<file path="src/rtl/ranger_pkg.sv">
// ranger_pkg: shared types and constants for the ultrasonic ranger.
//   state_t      - sequencer FSM state encoding (3-bit)
//   DIST_TIMEOUT - distance value published on any timeout
//   DIST_SAT     - saturation ceiling of the centimetre counter
//   *_W          - counter widths sized for the default 24 MHz timing
//   sat_inc      - saturating increment of the centimetre count
package ranger_pkg;

    typedef enum logic [2:0] {
        ST_IDLE      = 3'd0,
        ST_TRIG      = 3'd1,
        ST_WAIT_RISE = 3'd2,
        ST_MEASURE   = 3'd3,
        ST_HOLDOFF   = 3'd4
    } state_t;

    localparam int unsigned DIST_W   = 16;
    localparam int unsigned PERIOD_W = 21;  // holds PERIOD_CYCLES
    localparam int unsigned PHASE_W  = 20;  // holds TRIG_CYCLES / TIMEOUT_CYCLES
    localparam int unsigned SUB_W    = 11;  // holds CYCLES_PER_CM
    localparam int unsigned AVG_W    = 18;  // sum of four distances

    localparam logic [DIST_W-1:0] DIST_TIMEOUT = 16'hFFFF;
    localparam logic [DIST_W-1:0] DIST_SAT     = 16'hFFFE;

    function automatic logic [DIST_W-1:0] sat_inc(input logic [DIST_W-1:0] v);
        return (v >= DIST_SAT) ? DIST_SAT : v + 16'd1;
    endfunction

endpackage

</file>
<file path="src/rtl/echo_sync.sv">
// echo_sync: brings the asynchronous sensor echo into the clk domain and
// produces single-cycle edge pulses.
//   clk, rst_n - system clock, synchronous active-low reset
//   echo       - raw asynchronous echo input
//   rise, fall - one-cycle pulses, the synchronized echo versus its
//                one-cycle delayed copy
module echo_sync (
    input  logic clk,
    input  logic rst_n,
    input  logic echo,
    output logic rise,
    output logic fall
);

    logic meta;
    logic sync;
    logic dly;

    always_ff @(posedge clk) begin
        if (!rst_n) begin
            meta <= 1'b0;
            sync <= 1'b0;
            dly  <= 1'b0;
        end else begin
            meta <= echo;
            sync <= meta;
            dly  <= sync;
        end
    end

    assign rise = sync & ~dly;
    assign fall = ~sync & dly;

endmodule

</file>
<file path="src/rtl/ultrasonic_ranger_ctrl.sv">
// ultrasonic_ranger_ctrl: HC-SR04 style sequencer. Fires periodic trigger
// pulses, times the echo pulse and publishes the width in whole cm.
//   clk, rst_n - system clock, synchronous active-low reset
//   enable     - run continuous measurements while high
//   echo       - raw asynchronous sensor echo
//   trig       - sensor trigger pulse (registered)
//   distance   - last result in cm, 16'hFFFF on timeout
//   valid      - one-cycle strobe when distance updates
//   timeout    - sticky until the next successful measurement
//   busy       - high whenever the sequencer is not idle
// Build option: RANGER_AVG_EN publishes a 4-sample moving average of the
// successful results instead of the raw value (one extra cycle to valid).
module ultrasonic_ranger_ctrl
    import ranger_pkg::*;
#(
    parameter int unsigned TRIG_CYCLES    = 240,
    parameter int unsigned CYCLES_PER_CM  = 1392,
    parameter int unsigned TIMEOUT_CYCLES = 912000,
    parameter int unsigned PERIOD_CYCLES  = 1440000
) (
    input  logic              clk,
    input  logic              rst_n,
    input  logic              enable,
    input  logic              echo,
    output logic              trig,
    output logic [DIST_W-1:0] distance,
    output logic              valid,
    output logic              timeout,
    output logic              busy
);

    localparam logic [PHASE_W-1:0]  TRIG_LAST   = PHASE_W'(TRIG_CYCLES - 1);
    localparam logic [PHASE_W-1:0]  RISE_LAST   = PHASE_W'(TIMEOUT_CYCLES - 1);
    localparam logic [PHASE_W-1:0]  WIDTH_LIMIT = PHASE_W'(TIMEOUT_CYCLES);
    localparam logic [PERIOD_W-1:0] PERIOD_LAST = PERIOD_W'(PERIOD_CYCLES - 1);
    localparam logic [SUB_W-1:0]    CM_LAST     = SUB_W'(CYCLES_PER_CM - 1);

    state_t              state;
    state_t              state_next;
    logic [PHASE_W-1:0]  phase_cnt;
    logic [PERIOD_W-1:0] period_cnt;
    logic [SUB_W-1:0]    sub_cnt;
    logic [DIST_W-1:0]   cm_cnt;
    logic [SUB_W-1:0]    sub_step;
    logic [DIST_W-1:0]   cm_step;
    logic                rise;
    logic                fall;
    logic                meas_ok;
    logic                meas_to;
    logic                rise_hit;
    logic                cm_advance;

    echo_sync u_echo_sync (
        .clk   (clk),
        .rst_n (rst_n),
        .echo  (echo),
        .rise  (rise),
        .fall  (fall)
    );

    always_ff @(posedge clk) begin
        if (!rst_n) begin
            state <= ST_IDLE;
        end else begin
            state <= state_next;
        end
    end

    always_comb begin
        state_next = state;
        meas_ok    = 1'b0;
        meas_to    = 1'b0;
        case (state)
            ST_IDLE: begin
                if (enable) state_next = ST_TRIG;
            end
            ST_TRIG: begin
                if (phase_cnt == TRIG_LAST) state_next = ST_WAIT_RISE;
            end
            ST_WAIT_RISE: begin
                if (rise) begin
                    state_next = ST_MEASURE;
                end else if (phase_cnt == RISE_LAST) begin
                    meas_to    = 1'b1;
                    state_next = ST_HOLDOFF;
                end
            end
            ST_MEASURE: begin
                if (fall) begin
                    meas_ok    = 1'b1;
                    state_next = ST_HOLDOFF;
                end else if (phase_cnt == WIDTH_LIMIT) begin
                    meas_to    = 1'b1;
                    state_next = ST_HOLDOFF;
                end
            end
            ST_HOLDOFF: begin
                if (period_cnt == PERIOD_LAST) begin
                    state_next = enable ? ST_TRIG : ST_IDLE;
                end
            end
            default: state_next = ST_IDLE;
        endcase
    end

    // The rise-detect cycle already counts as the first echo-high cycle, so
    // an N-cycle echo accumulates N steps and the result is floor(N / CPC).
    always_comb begin
        rise_hit   = (state == ST_WAIT_RISE) && rise;
        cm_advance = rise_hit || ((state == ST_MEASURE) && (state_next == ST_MEASURE));
        sub_step   = (state == ST_MEASURE) ? sub_cnt : '0;
        cm_step    = (state == ST_MEASURE) ? cm_cnt  : '0;
        if (sub_step == CM_LAST) begin
            sub_step = '0;
            cm_step  = sat_inc(cm_step);
        end else begin
            sub_step = sub_step + SUB_W'(1);
        end
    end

    always_ff @(posedge clk) begin
        if (!rst_n) begin
            trig       <= 1'b0;
            phase_cnt  <= '0;
            period_cnt <= '0;
            sub_cnt    <= '0;
            cm_cnt     <= '0;
        end else begin
            trig <= (state_next == ST_TRIG);

            // In MEASURE phase_cnt is the echo-high width, starting at 1.
            if (rise_hit) begin
                phase_cnt <= PHASE_W'(1);
            end else if (state_next != state) begin
                phase_cnt <= '0;
            end else if (state != ST_IDLE && state != ST_HOLDOFF) begin
                phase_cnt <= phase_cnt + PHASE_W'(1);
            end

            if ((state_next == ST_TRIG && state != ST_TRIG) || state == ST_IDLE) begin
                period_cnt <= '0;
            end else begin
                period_cnt <= period_cnt + PERIOD_W'(1);
            end

            if (cm_advance) begin
                sub_cnt <= sub_step;
                cm_cnt  <= cm_step;
            end
        end
    end

`ifdef RANGER_AVG_EN
    logic [DIST_W-1:0] hist [4];
    logic              hist_ok;
    logic              avg_pend;
    logic [AVG_W-1:0]  avg_sum;

    always_comb begin
        avg_sum = AVG_W'(hist[0]) + AVG_W'(hist[1]) + AVG_W'(hist[2]) + AVG_W'(hist[3]);
    end

    // History updates on the fall-detect cycle; the average is published
    // one cycle later from the updated history.
    always_ff @(posedge clk) begin
        if (!rst_n) begin
            distance <= '0;
            valid    <= 1'b0;
            timeout  <= 1'b0;
            hist_ok  <= 1'b0;
            avg_pend <= 1'b0;
            for (int unsigned i = 0; i < 4; i++) hist[i] <= '0;
        end else begin
            valid    <= 1'b0;
            avg_pend <= meas_ok;
            if (meas_ok) begin
                hist_ok <= 1'b1;
                if (!hist_ok) begin
                    for (int unsigned i = 0; i < 4; i++) hist[i] <= cm_cnt;
                end else begin
                    hist[0] <= hist[1];
                    hist[1] <= hist[2];
                    hist[2] <= hist[3];
                    hist[3] <= cm_cnt;
                end
            end
            if (meas_to) begin
                distance <= DIST_TIMEOUT;
                valid    <= 1'b1;
                timeout  <= 1'b1;
                hist_ok  <= 1'b0;
            end else if (avg_pend) begin
                distance <= avg_sum[AVG_W-1:2];
                valid    <= 1'b1;
                timeout  <= 1'b0;
            end
        end
    end
`else
    always_ff @(posedge clk) begin
        if (!rst_n) begin
            distance <= '0;
            valid    <= 1'b0;
            timeout  <= 1'b0;
        end else begin
            valid <= 1'b0;
            if (meas_ok) begin
                distance <= cm_cnt;
                valid    <= 1'b1;
                timeout  <= 1'b0;
            end else if (meas_to) begin
                distance <= DIST_TIMEOUT;
                valid    <= 1'b1;
                timeout  <= 1'b1;
            end
        end
    end
`endif

    assign busy = (state != ST_IDLE);

endmodule

</file>
<file path="config.mk">
export PLATFORM = ihp-sg13g2
export DESIGN_NAME = ultrasonic_ranger_ctrl
export DESIGN_NICKNAME = d
export VERILOG_FILES = /design/src/rtl/ranger_pkg.sv /design/src/rtl/echo_sync.sv /design/src/rtl/ultrasonic_ranger_ctrl.sv
export SDC_FILE = /design/constraint.sdc
export NUM_CORES = 1
export LEC_CHECK = 0
export BUFFER_PORTS_ARGS = -buffer_cell sg13g2_buf_2
export CAP_MARGIN = 20
export CORE_MARGIN = 20
export CORE_UTILIZATION = 61
export CTS_CLUSTER_DIAMETER = 100
export DETAILED_ROUTE_END_ITERATION = 16
export MAX_ROUTING_LAYER = Metal4
export PLACE_DENSITY = 0.85
export SKIP_LAST_GASP = 1
export SLEW_MARGIN = 40
export SYNTH_ARGS = -nofsm -noshare
export SYNTH_HDL_FRONTEND = slang
export SYNTH_SLANG_ARGS = --single-unit
</file>
<file path="constraint.sdc">
create_clock -name clk -period 2 [get_ports clk]
set_input_delay 0.4 -clock clk [delete_from_list [all_inputs] [get_ports clk]]
set_output_delay 0.4 -clock clk [all_outputs]
set_load 0.005 [all_outputs]
</file>
==> impl_summary.md <==
Synth
After synthesis, the mean cell area works out to 16.12 sq um. The cell area after synthesis is 8978 sq um. The register area share after synthesis is 0.5075. The netlist uses 33 different library cells. The cell count after synthesis is 557. The number of warnings issued by yosys is 1.

The number of flip-flops and latches in the synthesized netlist is 93. For this run, the leading register cell type out of synthesis is dfrbpq_1.

CTS
The clock transition at the registers of the reported paths is 0.04 ns. TritonCTS built the clock tree. The clock insertion delay at the later pin of the skew report is 0.33 ns.

The H-tree generated during clock tree synthesis spans 4 levels. Clock tree synthesis selected as its root buffer the cell buf_4. The longest clock path from root to sink contains 2 buffers. Once the clock tree was built, the resizer swapped 0 gates to a different size. Clock tree synthesis inserted a total of 17 buffers. For this design, the sink count on the clock tree is 93. Buffers inserted to repair hold after CTS numbered 0. The post-CTS setup buffer count is 0.

STA
The max-slew violation total from the final report is 0. The final count of hold timing violations came to 0. The max-fanout violation count is 1. Across all hold checks on the routed design, the worst slack comes to 0.2261 ns. Setup violations remaining at the end of the flow were counted as 0. The setup clock skew after layout is 0.004455 ns.

The smallest clock period supported by the final layout is computed as 1.778 ns. The aggregate negative setup slack is 0 ns. The normalized max-slew margin is 0.8850.

At the pin with the least slew margin, the transition time is 0.2883 ns. The period utilization is 0.8892. The peak clock frequency supported by timing is 562.3 MHz. After layout, the worst setup slack is 0.2217 ns. Setup repair after global routing left no endpoint under its margin.

Place
The post-placement cell area is 9720 sq um. Input and output buffers added on the ports amount to 23. The detailed placer's ending HPWL is 10700 microns. The congestion estimate from routability-driven global placement came to 0.5875. The worst slack after detailed placement is 0.2600 ns.

Power
The worst-case vdd ir drop is 4587 uV. The analysis attributes to cell leakage a power of 296.2 nW. The areal power density over the cells is 361.8 nW/um^2.

Routing
The per-cell routed wire length is 20.60 microns. The detailed router put a total of 7676 microns of wire on Metal2. Wires add up to 14130 microns. The via total after detailed routing is 4060. Dividing the detail-routed via count by the number of cells gives 5.918. The Metal4 layer wire length in the routed design is 581 microns.

The count of nets left with antenna violations once routing finished came out at 0. The first-iteration detailed-routing DRC count is 265. In the routed design, unresolved DRC markers number 0.

The routed length on Metal3 is 5873 microns. The pre-antenna-repair detailed-routing pass consisted of 4 iterations.

Worst setup path
Among cell families on the critical path, the largest total delay comes from simple AND/OR/NAND/NOR gates. Data on the critical path is required at its endpoint by 2.20 ns. STA classifies the critical path endpoint as a flip-flop. Among all stages on the critical path, the largest delay is contributed by nand2b_1. The worst-case register-to-register setup slack is 0.22 ns. The buffer and inverter count on the worst path is 2. The largest incremental delay on the critical path is 0.26 ns. Of all nets on the critical path, the largest fanout is 8. The startpoint type of the worst setup path is a flip-flop.

Data on the critical path arrives at its endpoint at 1.97 ns. The critical path class is flip-flop to flip-flop. Counting stages on the worst path, the most repeated cell is buf_1. Traced cell by cell, the critical path runs through or4_1, nor4_2, a21oi_2, nand2b_1, buf_1, buf_1, o21ai_1, a221oi_1.

Layout
The area of all placed cells without fillers is 10130 sq um. Compared with the post-synthesis result, the final layout area differs by 12.81%. After the last flow step, the layout net total stands at 689. The diode insertion count for antenna repair is 0. The proportion of layout cells with a drive suffix above 1 is 0.07872.

Die
The floorplan step defined a die boundary enclosing 26020 sq um. The top-level port count is 24. From left edge to right edge, the die measures 161.3 microns. For this configuration, the core starts out at a cell density of 0.6334.

The core region is 14170 sq um. The well-tap cell count is 0. The die is 161.3 microns tall.

In this run the core area contains 31 standard-cell rows.

Run
The max-cap check violation count is 0.

Run status
The checks that failed: max-fanout violations. The run finished, with violations left.

Global route
The first-pass GRT wire length is 23590 microns. The remaining global-route overflow is 0. The maximum number of pins on one net before global-route repair is 17. The overall track demand over capacity in global routing is 0.1053. The initial antenna violation count is 0. The number of global-route vias before repair was 3967.

Min path
The worst hold-check path type is primary input to flip-flop.
[through the flow]
stage,power [mW],cells,util
final,3.664,686,0.7145
after global routing,3.767,686,0.7145
after CTS,3.686,686,0.7145
after detailed placement,2.637,666,0.6857
after global placement,2.636,666,0.6857
after floorplan,2.627,649,-
[layer usage]
metal,vias to the layer above,part of all wire,global-route usage
Metal1,2136,-,-
Metal2,1822,0.54,0.2062
Metal3,102,0.42,0.1087
Metal4,0,0.041,0
Metal5,-,0,-
[sequential cells by signal, summed over array words and instances (netlist names)]
name              flops
trig                  1
phase_cnt            20
cm_cnt               16
sub_cnt              11
valid                 1
u_echo_sync.sync      1
u_echo_sync.dly       1
period_cnt           21
distance             16
u_echo_sync.meta      1
state                 3
timeout               1
[cell usage after synthesis, types with 10 or more instances]
| library cell | number | area, sq um |
|---|---|---|
| xor2_1 | 21 | 304.8 |
| nand2_1 | 38 | 275.8 |
| and2_1 | 13 | 117.9 |
| nor3_1 | 30 | 272.2 |
| o21ai_1 | 48 | 435.5 |
| nand4_1 | 18 | 196.0 |
| nor2b_1 | 11 | 99.79 |
| a21oi_1 | 26 | 235.9 |
| buf_1 | 17 | 123.4 |
| nand3_1 | 18 | 163.3 |
| dfrbpq_1 | 93 | 4556 |
| nor2_1 | 94 | 682.2 |
| inv_1 | 23 | 125.2 |
| xnor2_1 | 18 | 261.3 |
| nand2b_1 | 11 | 99.79 |
| buf_2 | 10 | 90.72 |
[power breakdown]
part | switching [mW] | internal (mW) | total [mW]
clock network | 0.443 | 0.607 | 1.05
logic | 0.0614 | 0.0204 | 0.0819
registers | 0.00669 | 2.53 | 2.53
total | 0.511 | 3.15 | 3.66
[layout make-up]
cell class | count | area, sq um
flip-flops and latches | 93 | 4556
fillers | 670 | 4046
multi-input cells | 405 | 3923
tie cells | 93 | 675.0
repair buffers | 52 | 440.9
clock buffers | 17 | 391.9
inverters | 23 | 125.2
clock inverters | 3 | 16.33
[layout by cell type, fill, tap and decap left out]
| cell | Yosys | layout |
|---|---|---|
| a21o_1 | 5 | 5 |
| a21oi_1 | 26 | 26 |
| a21oi_2 | 2 | 2 |
| a221oi_1 | 7 | 7 |
| a22oi_1 | 7 | 7 |
| and2_1 | 13 | 13 |
| and3_1 | 6 | 6 |
| and4_1 | 7 | 7 |
| buf_1 | 17 | 25 |
| buf_2 | 10 | 26 |
| buf_4 | 4 | 1 |
| buf_8 | 4 | 17 |
| dfrbpq_1 | 93 | 93 |
| inv_1 | 23 | 26 |
| nand2_1 | 38 | 38 |
| nand2_2 | 1 | 1 |
| nand2b_1 | 11 | 11 |
| nand3_1 | 18 | 18 |
| nand3b_1 | 2 | 2 |
| nand4_1 | 18 | 18 |
| nor2_1 | 94 | 94 |
| nor2_2 | 1 | 1 |
| nor2b_1 | 11 | 11 |
| nor3_1 | 30 | 30 |
| nor3_2 | 2 | 2 |
| nor4_1 | 6 | 6 |
| nor4_2 | 4 | 4 |
| o21ai_1 | 48 | 48 |
| or2_1 | 6 | 6 |
| or4_1 | 3 | 3 |
| tiehi | 1 | 93 |
| xnor2_1 | 18 | 18 |
| xor2_1 | 21 | 21 |
[kinds of logic (layout without fill, tap and decap cells)]
family	count (synthesis)	count (layout)	synth area share
AND/OR/NAND/NOR	271	271	0.2690
AO/OA/AOI/OAI	95	95	0.1049
flip-flops	93	93	0.5075
buffers and inverters	58	95	0.05477
XOR/XNOR	39	39	0.06306
other	1	93	0.0008084
[final timing paths]
check,start,end,depth (start not counted)
setup / recovery,phase_cnt[12],cm_cnt[12],8
hold / removal,echo,u_echo_sync.meta,2
setup reg to reg,phase_cnt[12],cm_cnt[12],8
hold reg to reg,u_echo_sync.meta,u_echo_sync.sync,1
Note: power is estimated with default switching activity, not from simulation.
